File: src/rtl/alu_pkg.sv
// Shared definitions for the sequential ALU: op codes, FSM states and
// helpers that derive counter/shift widths from XLEN.
package alu_pkg;

  typedef enum logic [4:0] {
    OP_AND    = 5'd0,
    OP_OR     = 5'd1,
    OP_XOR    = 5'd2,
    OP_ADD    = 5'd3,
    OP_SUB    = 5'd4,
    OP_SLT    = 5'd5,
    OP_SLTU   = 5'd6,
    OP_SEQ    = 5'd7,
    OP_SNE    = 5'd8,
    OP_SGE    = 5'd9,
    OP_SGEU   = 5'd10,
    OP_SLL    = 5'd11,
    OP_SRL    = 5'd12,
    OP_SRA    = 5'd13,
    OP_MUL    = 5'd16,
    OP_MULH   = 5'd17,
    OP_MULHSU = 5'd18,
    OP_MULHU  = 5'd19,
    OP_DIV    = 5'd20,
    OP_DIVU   = 5'd21,
    OP_REM    = 5'd22,
    OP_REMU   = 5'd23
  } op_e;

  typedef enum logic [2:0] {
    IDLE = 3'd0,
    MUL  = 3'd1,
    DIV  = 3'd2,
    FIX  = 3'd3,
    DONE = 3'd4
  } state_e;

  function automatic int shamt_width(input int xlen);
    return $clog2(xlen);
  endfunction

  function automatic int cnt_width(input int xlen, input int bpc);
    return $clog2(xlen / bpc);
  endfunction

  // Codes 16..23 are the M-extension group; 24..31 fall back to base ops.
  function automatic logic is_muldiv(input logic [4:0] op);
    return op[4:3] == 2'b10;
  endfunction

endpackage

File: src/rtl/alu_muldiv_iter.sv
// Iterative unsigned multiply (shift-add) and restoring divide on operand
// magnitudes; hi/lo hold product halves or remainder/quotient.
module alu_muldiv_iter
  import alu_pkg::*;
#(
  parameter int XLEN = 32,
  parameter int BPC  = 1
) (
  input  logic            clk,
  input  logic            rst,
  input  logic            start,
  input  logic            is_div,
  input  logic            run,
  input  logic [XLEN-1:0] a_mag,
  input  logic [XLEN-1:0] b_mag,
  output logic            last,
  output logic [XLEN-1:0] hi,
  output logic [XLEN-1:0] lo
);

  localparam int ITER  = XLEN / BPC;
  localparam int CNT_W = cnt_width(XLEN, BPC);

  logic [XLEN-1:0]  hi_q, lo_q, mcand_q;
  logic [XLEN-1:0]  hi_n, lo_n;
  logic [CNT_W-1:0] cnt_q;
  logic             is_div_q;
  logic [XLEN:0]    sum, rem_sh, diff;

  // hi is the accumulator / partial remainder, lo the multiplier / dividend
  // that fills with quotient bits as it shifts.
  always_comb begin
    hi_n   = hi_q;
    lo_n   = lo_q;
    sum    = '0;
    rem_sh = '0;
    diff   = '0;
    for (int i = 0; i < BPC; i++) begin
      if (is_div_q) begin
        rem_sh = {hi_n, lo_n[XLEN-1]};
        diff   = rem_sh - {1'b0, mcand_q};
        hi_n   = diff[XLEN] ? rem_sh[XLEN-1:0] : diff[XLEN-1:0];
        lo_n   = {lo_n[XLEN-2:0], ~diff[XLEN]};
      end else begin
        sum  = {1'b0, hi_n} + (lo_n[0] ? {1'b0, mcand_q} : '0);
        hi_n = sum[XLEN:1];
        lo_n = {sum[0], lo_n[XLEN-1:1]};
      end
    end
  end

  always_ff @(posedge clk) begin
    if (rst) begin
      hi_q     <= '0;
      lo_q     <= '0;
      mcand_q  <= '0;
      cnt_q    <= '0;
      is_div_q <= 1'b0;
    end else if (start) begin
      hi_q     <= '0;
      lo_q     <= a_mag;
      mcand_q  <= b_mag;
      cnt_q    <= '0;
      is_div_q <= is_div;
    end else if (run) begin
      hi_q  <= hi_n;
      lo_q  <= lo_n;
      cnt_q <= cnt_q + 1'b1;
    end
  end

  assign last = (cnt_q == CNT_W'(ITER - 1));
  assign hi   = hi_q;
  assign lo   = lo_q;

endmodule

File: src/rtl/alu_seq_muldiv.sv
// Handshaked execute-stage ALU: single-cycle base RV32I ops plus iterative
// M-extension multiply/divide, with a held output register.
module alu_seq_muldiv
  import alu_pkg::*;
#(
  parameter int XLEN           = 32,
  parameter int BITS_PER_CYCLE = 1
) (
  input  logic            clk,
  input  logic            rst,
  input  logic            in_valid,
  output logic            in_ready,
  input  logic [4:0]      op,
  input  logic [XLEN-1:0] a,
  input  logic [XLEN-1:0] b,
  output logic            out_valid,
  input  logic            out_ready,
  output logic [XLEN-1:0] result,
  output logic            zero,
  output logic            overflow,
  output logic            busy
);

  localparam int SHAMT_W = shamt_width(XLEN);
  localparam logic [XLEN-1:0] MIN_VAL = {1'b1, {(XLEN-1){1'b0}}};

  state_e state, state_n;

  logic            accept, is_m, is_div_op, div_special;
  logic            a_signed, b_signed, sa, sb, div_zero, div_ovf;
  logic [XLEN-1:0] a_mag, b_mag;
  logic            iter_start, iter_run, iter_last;
  logic [XLEN-1:0] hi, lo;

  logic [4:0]      op_q;
  logic            sa_q, sb_q, div0_q, divovf_q;
  logic [XLEN-1:0] a_q;

  logic            out_valid_q, zero_q, ovf_q;
  logic [XLEN-1:0] result_q;

  assign accept    = in_valid && in_ready;
  assign is_m      = is_muldiv(op);
  assign is_div_op = is_m && op[2];

  assign a_signed = (op == OP_MUL) || (op == OP_MULH) || (op == OP_MULHSU) ||
                    (op == OP_DIV) || (op == OP_REM);
  assign b_signed = (op == OP_MUL) || (op == OP_MULH) ||
                    (op == OP_DIV) || (op == OP_REM);
  assign sa       = a_signed && a[XLEN-1];
  assign sb       = b_signed && b[XLEN-1];
  assign a_mag    = sa ? -a : a;
  assign b_mag    = sb ? -b : b;

  assign div_zero    = (b == '0);
  assign div_ovf     = ((op == OP_DIV) || (op == OP_REM)) && (a == MIN_VAL) && (b == '1);
  assign div_special = is_div_op && (div_zero || div_ovf);

  alu_muldiv_iter #(.XLEN(XLEN), .BPC(BITS_PER_CYCLE)) u_iter (
    .clk    (clk),
    .rst    (rst),
    .start  (iter_start),
    .is_div (is_div_op),
    .run    (iter_run),
    .a_mag  (a_mag),
    .b_mag  (b_mag),
    .last   (iter_last),
    .hi     (hi),
    .lo     (lo)
  );

  always_ff @(posedge clk) begin
    if (rst) state <= IDLE;
    else     state <= state_n;
  end

  always_comb begin
    state_n = state;
    unique case (state)
      IDLE: if (accept && is_m) state_n = div_special ? FIX : (is_div_op ? DIV : MUL);
      MUL,
      DIV:  if (iter_last) state_n = FIX;
      FIX:  state_n = DONE;
      DONE: if (out_ready) state_n = IDLE;
      default: state_n = IDLE;
    endcase
  end

  always_comb begin
    in_ready   = (state == IDLE) && (!out_valid_q || out_ready);
    busy       = (state != IDLE);
    iter_start = (state == IDLE) && in_valid && is_m && (!out_valid_q || out_ready);
    iter_run   = (state == MUL) || (state == DIV);
  end

  // Signs and the raw A are kept so FIX can correct signs and handle the
  // divide special cases without the requester holding its operands.
  always_ff @(posedge clk) begin
    if (rst) begin
      op_q     <= '0;
      sa_q     <= 1'b0;
      sb_q     <= 1'b0;
      a_q      <= '0;
      div0_q   <= 1'b0;
      divovf_q <= 1'b0;
    end else if (accept && is_m) begin
      op_q     <= op;
      sa_q     <= sa;
      sb_q     <= sb;
      a_q      <= a;
      div0_q   <= is_div_op && div_zero;
      divovf_q <= is_div_op && div_ovf;
    end
  end

  logic [2*XLEN-1:0] prod, prod_s;
  logic [XLEN-1:0]   quot_s, rem_s, fix_res;

  always_comb begin
    prod   = {hi, lo};
    prod_s = (sa_q ^ sb_q) ? -prod : prod;
    quot_s = (sa_q ^ sb_q) ? -lo : lo;
    rem_s  = sa_q ? -hi : hi;
    if (div0_q) begin
      quot_s = '1;
      rem_s  = a_q;
    end else if (divovf_q) begin
      quot_s = MIN_VAL;
      rem_s  = '0;
    end
    case (op_q)
      OP_MUL:                        fix_res = prod_s[XLEN-1:0];
      OP_MULH, OP_MULHSU, OP_MULHU:  fix_res = prod_s[2*XLEN-1:XLEN];
      OP_DIV, OP_DIVU:               fix_res = quot_s;
      OP_REM, OP_REMU:               fix_res = rem_s;
      default:                       fix_res = '0;
    endcase
  end

  logic              sub;
  logic [XLEN-1:0]   b_op, alu_res;
  logic [XLEN:0]     sum;
  logic              carry, add_ovf, lt_s, lt_u;
  logic [SHAMT_W-1:0] shamt;

  // Compares reuse the subtractor: signed via sign^overflow, unsigned via borrow.
  always_comb begin
    sub     = (op != OP_ADD);
    b_op    = sub ? ~b : b;
    sum     = {1'b0, a} + {1'b0, b_op} + {{XLEN{1'b0}}, sub};
    carry   = sum[XLEN];
    add_ovf = (a[XLEN-1] == b_op[XLEN-1]) && (sum[XLEN-1] != a[XLEN-1]);
    lt_s    = sum[XLEN-1] ^ add_ovf;
    lt_u    = ~carry;
    shamt   = b[SHAMT_W-1:0];
    case (op)
      OP_AND:  alu_res = a & b;
      OP_OR:   alu_res = a | b;
      OP_XOR:  alu_res = a ^ b;
      OP_ADD,
      OP_SUB:  alu_res = sum[XLEN-1:0];
      OP_SLT:  alu_res = {{(XLEN-1){1'b0}}, lt_s};
      OP_SLTU: alu_res = {{(XLEN-1){1'b0}}, lt_u};
      OP_SEQ:  alu_res = {{(XLEN-1){1'b0}}, a == b};
      OP_SNE:  alu_res = {{(XLEN-1){1'b0}}, a != b};
      OP_SGE:  alu_res = {{(XLEN-1){1'b0}}, ~lt_s};
      OP_SGEU: alu_res = {{(XLEN-1){1'b0}}, ~lt_u};
      OP_SLL:  alu_res = a << shamt;
      OP_SRL:  alu_res = a >> shamt;
      OP_SRA:  alu_res = $unsigned($signed(a) >>> shamt);
      default: alu_res = '0;
    endcase
  end

  // The output register only changes on a new result or a completed transfer,
  // so it holds steady under backpressure.
  always_ff @(posedge clk) begin
    if (rst) begin
      result_q    <= '0;
      zero_q      <= 1'b1;
      ovf_q       <= 1'b0;
      out_valid_q <= 1'b0;
    end else if (accept && !is_m) begin
      result_q    <= alu_res;
      zero_q      <= (alu_res == '0);
      ovf_q       <= ((op == OP_ADD) || (op == OP_SUB)) && add_ovf;
      out_valid_q <= 1'b1;
    end else if (state == FIX) begin
      result_q    <= fix_res;
      zero_q      <= (fix_res == '0);
      ovf_q       <= 1'b0;
      out_valid_q <= 1'b1;
    end else if (out_valid_q && out_ready) begin
      out_valid_q <= 1'b0;
    end
  end

  assign out_valid = out_valid_q;
  assign result    = result_q;
  assign zero      = zero_q;
  assign overflow  = ovf_q;

endmodule

File: config.mk
export PLATFORM = ihp-sg13g2
export DESIGN_NAME = alu_seq_muldiv
export DESIGN_NICKNAME = d
export VERILOG_FILES = /design/src/rtl/alu_pkg.sv /design/src/rtl/alu_muldiv_iter.sv /design/src/rtl/alu_seq_muldiv.sv
export SDC_FILE = /design/constraint.sdc
export NUM_CORES = 1
export LEC_CHECK = 0
export BUFFER_PORTS_ARGS = -buffer_cell sg13g2_buf_2
export CAP_MARGIN = 30
export CORE_ASPECT_RATIO = 0.7
export CORE_MARGIN = 17
export CORE_UTILIZATION = 29
export DETAILED_ROUTE_END_ITERATION = 16
export PLACE_DENSITY_LB_ADDON = 0.25
export SETUP_SLACK_MARGIN = 0.5
export SLEW_MARGIN = 40
export SYNTH_ARGS = -nofsm -noshare
export SYNTH_HDL_FRONTEND = slang
export SYNTH_SLANG_ARGS = --single-unit
File: constraint.sdc
create_clock -name clk -period 4.4 [get_ports clk]
set_clock_uncertainty 0.1 [all_clocks]
set_input_delay 0.44 -clock clk [delete_from_list [all_inputs] [get_ports clk]]
set_output_delay 0.44 -clock clk [all_outputs]
set_load 0.02 [all_outputs]
==> impl_metrics.json, run 1 <==
{
  "netlist_area_um2": 48090,
  "setup_viol": 0,
  "layout_min_cycle_time_ns": 4.071,
  "worstSetupPathType": "input port to register",
  "drt_iter0_markers": 2107,
  "cp_common_cell": "buf_2",
  "failed_checks": "max-fanout violations",
  "final_common_cell": "buf_1",
  "cp_slowest_stage_delay_ns": 0.28,
  "startpoint_type": "input port",
  "globalplace.congestion": 0.6106,
  "drt-total-wl_mm": 175.0,
  "wl_per_cell_um": 38.72,
  "core_area_um2": 163600,
  "synthXorXnorAreaFrac_pct": 11.86,
  "slowest_stage": "nor4_2",
  "clkSinkCount": 181,
  "maxSlewHeadroom_pct": 68.40,
  "postSynthCellCount": 4092,
  "initial_core_util_pct": 29.40,
  "tns_ns": 0,
  "grt_pass1_vias": 30840,
  "hold_path.class": "register to register",
  "drc": 0,
  "status": "finished with violations",
  "numCtsBuffers": 49,
  "rsz0062_at_grt": "true",
  "synth_warnings": 1,
  "crit_chain": "buf_2 -> buf_1 -> buf_2 -> mux2_1 -> mux2_1 -> mux4_1 -> and2_1 -> a221oi_1 -> o21ai_1 -> nor4_1 -> buf_2 -> nand4_1 -> or4_1 -> nor4_2 -> and4_1 -> nand4_1 -> nor4_2 -> buf_2 -> and4_1 -> a221oi_1 -> o21ai_1",
  "hpwlAfterDp_mm": 149.4,
  "area_growth_pct": 10.15,
  "detail_route.vias_per_cell": 6.706,
  "vdd_drop_max_v": 0.005538,
  "overflow": 0,
  "worst-path-buf-inv": 5,
  "grt_first_pass_wirelength_mm": 245.3,
  "fp-row-count": 89,
  "finalHoldViolCount": 0,
  "worstPathMaxFanout": 7,
  "die_h_um": 374.7,
  "synthMuxAreaShare_pct": 6.735,
  "drive_gt1_share_pct": 7.124,
  "yosysSeqAreaShare_pct": 18.44,
  "htree_levels": 5,
  "cp.required_ns": 4.48,
  "antennaDiodeCount": 0,
  "ys_seq_elements": 181,
  "antenna_found_initial": 0,
  "worst_slew_pin_slew_ns": 0.7923,
  "path_clk_slew_ns": 0.02,
  "p_total_mw": 6.710,
  "cts_tree": "built",
  "cp-end-kind": "register",
  "layout_common_cells": "572 x buf_1, 463 x nor2_1, 411 x a21oi_1",
  "vias": 30310,
  "drv_slew": 0,
  "p_leak_nw": 7067,
  "first_pass_iters": 7,
  "max_cap_viol_count": 0,
  "grt_max_degree": 17,
  "fin_util_pct": 32.39,
  "grt_usage_pct": 11.19,
  "boundaryPins": 110,
  "fmaxAchievable_mhz": 245.7,
  "die_w_um": 520.7,
  "fp.dieArea_um2": 195100,
  "crit_family": "simple AND/OR/NAND/NOR gates",
  "arrival_ns": 4.15,
  "syn_avg_cell_area_um2": 11.75,
  "setup_ws_ns": 0.3292,
  "synth-compound-area-share_pct": 22.23,
  "clk_latency_ns": 0.31,
  "p_per_area_nw_per_um2": 126.7,
  "synth_comb_area_leader": "simple AND/OR/NAND/NOR gates",
  "preCtsSetupSlack_ns": -0.1742,
  "yosysUniqueCellTypes": 41,
  "fin_crit_sh_pct": 92.52,
  "antenna_left": 0,
  "yosys.area_share.simple_pct": 28.54,
  "clock_path_buffers": 3,
  "tap_cells": 0,
  "drv_fanout": 1,
  "numPortBuffers": 109,
  "finalNetCount": 4584,
  "cts_root_buf": "buf_16"
}
[power by group]
| part | total, mW | internal [mW] | switching [mW] |
|---|---|---|---|
| registers | 2.40 | 2.33 | 0.0669 |
| clock network | 2.32 | 1.62 | 0.694 |
| logic | 1.99 | 0.716 | 1.27 |
[through the flow]
stage               hold slack [ns]  cell area (um^2)  std cells
global route                 0.1847             52980       4520
floorplan                    0.1522             49400       4272
global placement             0.1670             49910       4411
CTS                          0.1393             52370       4484
detailed placement           0.1660             49910       4411
finish                       0.1682             52980       4520
[sequential cells by signal, summed over array words and instances, names as in the netlist]
signal           count
u_iter.cnt_q         5
zero                 1
div0_q               1
result              32
out_valid            1
state                3
divovf_q             1
sb_q                 1
u_iter.lo           32
a_q                 32
op_q                 5
u_iter.is_div_q      1
overflow             1
u_iter.hi           32
u_iter.mcand_q      32
sa_q                 1
[worst reg2reg max path: stages (launching register included)]
cell and delay (ns):
dfrbpq_1 0.22, nor2_1 0.16, nand2b_1 0.12, nor2_2 0.20, nand3_1 0.22, a21oi_1 0.11, o21ai_1 0.13, a221oi_1 0.22
o21ai_1 0.13, nor4_1 0.19, buf_2 0.13, nand4_1 0.19, or4_1 0.25, nor4_2 0.14, and4_1 0.18, nand4_1 0.24
nor4_2 0.29, buf_2 0.15, and4_1 0.17, a221oi_1 0.08, o21ai_1 0.10
[area by class of cell]
class | instances | area (um^2)
Clock buffer | 49 | 2223
Clock inverter | 11 | 59.88
Multi-Input combinational cell | 3192 | 33550
Inverter | 132 | 723.9
Tie cell | 181 | 1314
Timing Repair Buffer | 774 | 6236
Fill cell | 11320 | 110600
Sequential cell | 181 | 8869
[cell families (layout without fill, tap and decap cells)]
kind of cell,count (synthesis),after routing
and+or+nand+nor,1606,1606
AOI/OAI and AO/OA,1053,1053
xor gates and xnor gates,393,393
other,1,181
buffers and inverters,718,966
DFF,181,181
muxes,140,140
[cell usage after synthesis]
cell type / number / area share, %
nor2_1: 466 / 7.0
buf_1: 427 / 6.4
a21oi_1: 412 / 7.8
nand2_1: 396 / 6.0
o21ai_1: 319 / 6.0
xnor2_1: 307 / 9.3
dfrbpq_1: 181 / 18
nor3_1: 139 / 2.6
a22oi_1: 138 / 3.1
inv_1: 131 / 1.5
nand3_1: 130 / 2.5
a221oi_1: 121 / 3.7
mux2_1: 105 / 4.0
buf_2: 95 / 1.8
xor2_1: 86 / 2.6
and2_1: 84 / 1.6
nand2b_1: 83 / 1.6
a21o_1: 60 / 1.6
nor2b_1: 56 / 1.1
nor4_1: 48 / 1.1
nand4_1: 47 / 1.1
buf_4: 44 / 1.3
or2_1: 38 / 0.72
mux4_1: 35 / 2.8
or3_1: 31 / 0.82
and3_1: 19 / 0.50
nand3b_1: 18 / 0.48
buf_8: 17 / 0.83
and4_1: 11 / 0.33
nor4_2: 8 / 0.36
or4_1: 8 / 0.24
nor2_2: 7 / 0.16
nor3_2: 6 / 0.20
nand2_2: 5 / 0.11
nand2b_2: 4 / 0.12
buf_16: 3 / 0.28
a21oi_2: 2 / 0.060
nor2b_2: 2 / 0.053
a21o_2: 1 / 0.030
inv_2: 1 / 0.015
tiehi: 1 / 0.015
[final timing paths]
kind                 start  endpoint  slack, ns  cells after the start
setup / recovery      b[1]      zero       0.33                     21
hold / removal     op_q[3]   op_q[3]       0.17                      1
setup reg to reg  state[1]      zero       0.53                     20
hold reg to reg    op_q[3]   op_q[3]       0.17                      1
[per-layer routing]
metal | GRT usage, % | wire length [um] | part of all wire [%]
Metal2 | 19.00 | 63940 | 37
Metal3 | 23.44 | 99190 | 57
Metal4 | 0.2889 | 6129 | 3.5
Metal5 | 1.330 | 5772 | 3.3
[timing repair]
item	in CTS	in global routing
hold buffers	0	0
setup endpoints to repair	19	39
setup buffers	13	36
gates resized for setup	8	55
pin swaps	13	43
No activity file was read; power rests on OpenSTA's default activity.
==> run 2, diff against run 1 <==
CAP_MARGIN = 0   (was 30)
CORE_UTILIZATION = 61   (was 29)
==> run 2 against run 1 <==
  * The run still ends with max-fanout violations unresolved
  * Final cell count decreased by 1.4%
  * Sequential share of layout area increased by 0.21 points
  * Design area decreased by 1.3%
  * Highest routed layer unchanged
  * First-iteration DRC count increased by 45%
==> impl_metrics.json, run 2 (same netlist as run 1, synthesis figures left out) <==
{
  "status": "finished with violations",
  "failed_checks": "max-fanout violations",
  "cp-end-kind": "register",
  "final_common_cell": "buf_1",
  "tns_ns": 0,
  "cp.required_ns": 4.47,
  "path_clk_slew_ns": 0.02,
  "p_leak_nw": 1808,
  "tap_cells": 0,
  "worstSetupPathType": "input port to register",
  "cp_slowest_stage_delay_ns": 0.49,
  "preCtsSetupSlack_ns": -0.2142,
  "wl_metal4_mm": 12.52,
  "worst_slew_pin_slew_ns": 0.7202,
  "initial_core_util_pct": 62.26,
  "hold_path.class": "register to register",
  "finalNetCount": 4519,
  "drc": 0,
  "drive_gt1_share_pct": 6.397,
  "vdd_drop_max_v": 0.005024,
  "antenna_left": 0,
  "first_pass_iters": 5,
  "globalplace.congestion": 0.7292,
  "hpwlAfterDp_mm": 125.6,
  "whs_path_depth": 1,
  "cts_hold_buf": 0,
  "cts_tree": "built",
  "numPortBuffers": 109,
  "antennaDiodeCount": 0,
  "fp-row-count": 61,
  "finalHoldViolCount": 0,
  "path_depth": 24,
  "maxSlewHeadroom_pct": 71.28,
  "p_total_mw": 6.591,
  "cts_root_buf": "buf_16",
  "fp.dieArea_um2": 99400,
  "p_per_area_nw_per_um2": 126.0,
  "layout_min_cycle_time_ns": 4.043,
  "arrival_ns": 4.11,
  "dpl_cell_area_um2": 49230,
  "layout_common_cells": "534 x buf_1, 463 x nor2_1, 410 x a21oi_1",
  "overflow": 0,
  "wl_metal3_mm": 75.62,
  "startpoint_type": "input port",
  "numCtsBuffers": 49,
  "wl_metal2_mm": 53.92,
  "worstPathMaxFanout": 8,
  "core_area_um2": 77250,
  "wl_per_cell_um": 34.26,
  "reg2reg_depth": 19,
  "fin_area_um2": 52300,
  "slowest_stage": "nor4_2",
  "boundaryPins": 110,
  "vias": 31580,
  "grt_usage_pct": 19.23,
  "clkSinkCount": 181,
  "htree_levels": 5,
  "setup_viol": 0,
  "clk_latency_ns": 0.31,
  "grt_pass1_vias": 30050,
  "setup_ws_ns": 0.3571,
  "fin_crit_sh_pct": 91.88,
  "area_growth_pct": 8.745,
  "clock_path_buffers": 3,
  "die_h_um": 268.9,
  "grt_max_degree": 17,
  "drt-total-wl_mm": 152.6,
  "detail_route.vias_per_cell": 7.088,
  "crit_family": "simple AND/OR/NAND/NOR gates",
  "antenna_found_initial": 0,
  "die_w_um": 369.6,
  "rsz0062_at_grt": "true",
  "crit_chain": "buf_2 -> xnor2_1 -> nor4_2 -> a22oi_1 -> nand2b_1 -> or2_1 -> or4_1 -> o21ai_1 -> or3_1 -> a221oi_1 -> buf_2 -> buf_2 -> nand3_1 -> nand4_1 -> buf_4 -> a221oi_1 -> buf_2 -> nand4_1 -> nand4_1 -> buf_1 -> mux2_1 -> nor3_2 -> a221oi_1 -> o21ai_1",
  "worst-path-buf-inv": 6,
  "cp_common_cell": "buf_2",
  "drv_fanout": 1,
  "drv_slew": 0,
  "fmaxAchievable_mhz": 247.3,
  "max_cap_viol_count": 0,
  "grt_first_pass_wirelength_mm": 220.0,
  "drt_iter0_markers": 3063
}
run 2: changes by cell type in the layout (fill, tap and decap cells not counted), moves of 3 or more:
cell / delta
buf_2: -17
or3_2: -3
buf_8: -3
buf_4: -5
or3_1: +3
buf_1: -38
run 2: per-stage QoR:
step	hold slack, ns	std cells	utilization (%)
2_1_floorplan	0.1522	4272	-
3_3_place_gp	0.1649	4334	63.72
3_5_place_dp	0.1681	4334	63.72
4_1_cts	0.1742	4416	67.00
5_1_grt	0.1862	4455	67.70
6_report	0.1695	4455	67.70
run 2: layout make-up:
class / instances / area [um^2]
clock inverters: 11 / 59.88
repair buffers: 709 / 5572
multi-input cells: 3192 / 33540
inverters: 132 / 720.3
flip-flops and latches: 181 / 8867
tie cells: 181 / 1314
clock buffers: 49 / 2223
fillers: 4102 / 24950
run 2: timing repair:
item | in CTS | in global routing
endpoints found under the setup margin | 3 | 36
pin swaps | 15 | 28
setup buffers | 22 | 39
gates resized for setup | 13 | 42
run 2: final timing paths:
check	end	slack [ns]	from
worst max-delay path	zero	0.36	a[12]
worst min-delay path	op_q[3]	0.17	op_q[3]
worst max register to register	zero	0.49	u_iter.lo[2]
worst min register to register	op_q[3]	0.17	op_q[3]
run 2: report_power, final:
group / switching (mW) / internal, mW / total, mW
sequential: 0.0565 / 2.33 / 2.39
clock: 0.673 / 1.62 / 2.29
combinational: 1.22 / 0.685 / 1.91
total: 1.95 / 4.64 / 6.59
run 2: routing by layer:
layer	vias to the layer above	global-route usage, %	part of all wire (%)
Metal4	409	1.188	8.2
Metal3	2209	35.69	50
Metal1	14630	-	-
Metal2	14340	35.30	35
Metal5	-	4.154	6.9
==> run 3, diff against run 2 <==
ABC_AREA = 1   (was default)
CAP_MARGIN = 20   (was 0)
==> run 3 against run 2 <==
  * The flow finishes with violations (max-fanout violations, negative setup slack)
  * Critical path depth is 31 higher
  * Via count is 3.1% lower
  * Final cell count is 1.5% higher
  * Die area is 14% lower
  * Sequential share of layout area is 1.4 points higher
  * Global-route usage is 0.39 points higher
  * Critical endpoint is now result[10]
  * Largest power group is now combinational logic
==> impl_metrics.json, run 3 <==
{
  "cp_common_cell": "buf_1",
  "r2r-end": "result[10]",
  "fmaxAchievable_mhz": 215.0,
  "vias": 30590,
  "boundaryPins": 110,
  "drt-total-wl_mm": 139.6,
  "cp.required_ns": 4.48,
  "cts_root_buf": "buf_16",
  "crit_family": "buffers and inverters",
  "wl_per_cell_um": 30.88,
  "slowest_stage": "dfrbpq_2",
  "grt_first_pass_wirelength_mm": 194.0,
  "yosysUniqueCellTypes": 36,
  "r2r_setup_slack_ns": -0.25,
  "max_cap_viol_count": 0,
  "postSynthCellCount": 3903,
  "drv_slew": 0,
  "yosysSeqAreaShare_pct": 21.78,
  "arrival_ns": 4.73,
  "maxSlewHeadroom_pct": 77.82,
  "cts_tree": "built",
  "yosysTopAreaCell": "dfrbpq_1",
  "globalplace.congestion": 0.6875,
  "synthTopCellsByCount": "598 x nand2_1, 482 x nor2_1, 425 x a21oi_1",
  "vdd_drop_max_v": 0.01430,
  "cp-end-kind": "register",
  "overflow": 0,
  "grt_usage_pct": 19.63,
  "path_depth": 55,
  "drive_gt1_share_pct": 9.443,
  "yosysMostFrequentCell": "nand2_1",
  "clkSinkCount": 181,
  "grt_max_degree": 17,
  "synth_top_cell_area_share_pct": 21.78,
  "finalNetCount": 4586,
  "dpl_cell_area_um2": 43220,
  "numPortBuffers": 109,
  "grt_pass1_vias": 28010,
  "startpoint": "u_iter.lo[0]",
  "final_common_cell": "buf_1",
  "failed_checks": "max-fanout violations, negative setup slack",
  "fp.dieArea_um2": 85770,
  "endpoint": "result[10]",
  "setup_ws_ns": -0.2514,
  "first_pass_iters": 5,
  "synth_warnings": 1,
  "area_growth_pct": 18.74,
  "drt_iter0_markers": 3315,
  "p_leak_nw": 1322,
  "path_clk_slew_ns": 0.02,
  "antenna_left": 0,
  "netlist_area_um2": 40720,
  "layout_common_cells": "562 x buf_1, 531 x nand2_1, 454 x nor2_1",
  "worst_slew_pin_slew_ns": 0.5560,
  "clock_path_buffers": 3,
  "fin_crit_sh_pct": 105.7,
  "core_area_um2": 65230,
  "die_w_um": 342.8,
  "numCtsBuffers": 49,
  "die_h_um": 250.2,
  "cts_hold_buf": 0,
  "status": "finished with violations",
  "timing.rr.start": "u_iter.lo[0]",
  "tns_ns": -0.4838,
  "drc": 0,
  "rsz0062_at_grt": "true",
  "p_per_area_nw_per_um2": 235.2,
  "worst-path-buf-inv": 43,
  "detail_route.vias_per_cell": 6.765,
  "hold_path.class": "register to register",
  "drv_fanout": 1,
  "fp-row-count": 56,
  "worstSetupPathType": "register to register",
  "antenna_found_initial": 0,
  "tap_cells": 0,
  "reg2reg_depth": 55,
  "htree_levels": 5,
  "synth.area.top_cells": "dfrbpq_1 22%, nand2_1 11%, a21oi_1 9.5%, nor2_1 8.6%, o21ai_1 8.4%",
  "worstPathMaxFanout": 2,
  "finalHoldViolCount": 0,
  "syn_avg_cell_area_um2": 10.43,
  "initial_core_util_pct": 62.43,
  "ys_seq_elements": 181,
  "setup_viol": 2,
  "layout_min_cycle_time_ns": 4.651,
  "antennaDiodeCount": 0,
  "clk_latency_ns": 0.31,
  "synthFlopType": "dfrbpq_1",
  "fin_area_um2": 48360,
  "hpwlAfterDp_mm": 110.0,
  "cp_slowest_stage_delay_ns": 0.20,
  "startpoint_type": "register"
}
[run 3: changes by cell type in the layout (fill, tap and decap cells not counted), moves of 53 or more]
cell | before | now
xnor2_1 | 307 | 103
and2_1 | 84 | 31
inv_1 | 142 | 417
nand2_1 | 395 | 531
nand3_1 | 130 | 245
o21ai_1 | 319 | 375
nand2_2 | 6 | 80
mux2_1 | 104 | 27
[run 3: through the flow]
step / setup slack, ns / instances / hold WS (ns) / util [%] / total power [mW]
2_1_floorplan: 0.9263 / 4083 / 0.1577 / - / 6.319
3_3_place_gp: -0.06633 / 4232 / 0.1667 / 66.26 / 7.569
3_5_place_dp: -0.04621 / 4232 / 0.1748 / 66.26 / 7.644
4_1_cts: 0.4538 / 4365 / 0.1562 / 70.82 / 10.27
5_1_grt: -0.3621 / 4522 / 0.1785 / 74.13 / 11.83
6_report: -0.2514 / 4522 / 0.1791 / 74.13 / 11.37
[run 3: worst min-delay path by stage]
stage,cells past startpoint,slack [ns],start,end
3_5_place_dp,1,0.17,op_q[3],op_q[3]
2_1_floorplan,1,0.16,op_q[3],op_q[3]
4_1_cts,3,0.16,a[1],a_q[1]
6_report,1,0.18,op_q[3],op_q[3]
5_1_grt,3,0.18,a[1],a_q[1]
3_3_place_gp,1,0.17,op_q[3],op_q[3]
[run 3: worst register-to-register path, delay by kind of cell (launching register included)]
kind | cells | stage delay, ns
buf+inv | 43 | 3.12
simple gates | 10 | 0.99
flops | 1 | 0.20
compound gates | 2 | 0.15
[run 3: kinds of logic after synthesis]
group	Yosys count	share of synthesized area (%)
AO/OA/AOI/OAI	976	23.24
other	1	0.01782
multiplexers	27	1.203
XOR/XNOR	139	4.955
flip-flops	181	21.78
buffers and inverters	784	12.53
AND/OR/NAND/NOR	1795	36.28
[run 3: cell type report]
| cell class | count | area, um^2 |
|---|---|---|
| multi-input combinational | 2937 | 27330 |
| timing repair buffer | 734 | 6136 |
| fill | 3221 | 16880 |
| clock buffer | 49 | 2223 |
| clock inverter | 11 | 59.88 |
| sequential | 181 | 8878 |
| inverter | 429 | 2413 |
| tie | 181 | 1314 |
[run 3: metal layers]
layer / GRT usage (%) / routed length, um
Metal2: 36.20 / 48980
Metal3: 37.60 / 68470
Metal4: 1.321 / 14940
Metal5: 2.811 / 7257
[run 3: report_power, final]
part,switching (mW),internal (mW)
registers,0.354,2.82
clock network,0.689,1.62
logic,3.75,2.14
total,4.79,6.58
[run 3: repair_timing]
item | CTS | global route
cloned | 0 | 0
setup buffers | 73 | 157
gates resized for setup | 39 | 195
pin swaps | 24 | 59
endpoints found under the setup margin | 38 | 68
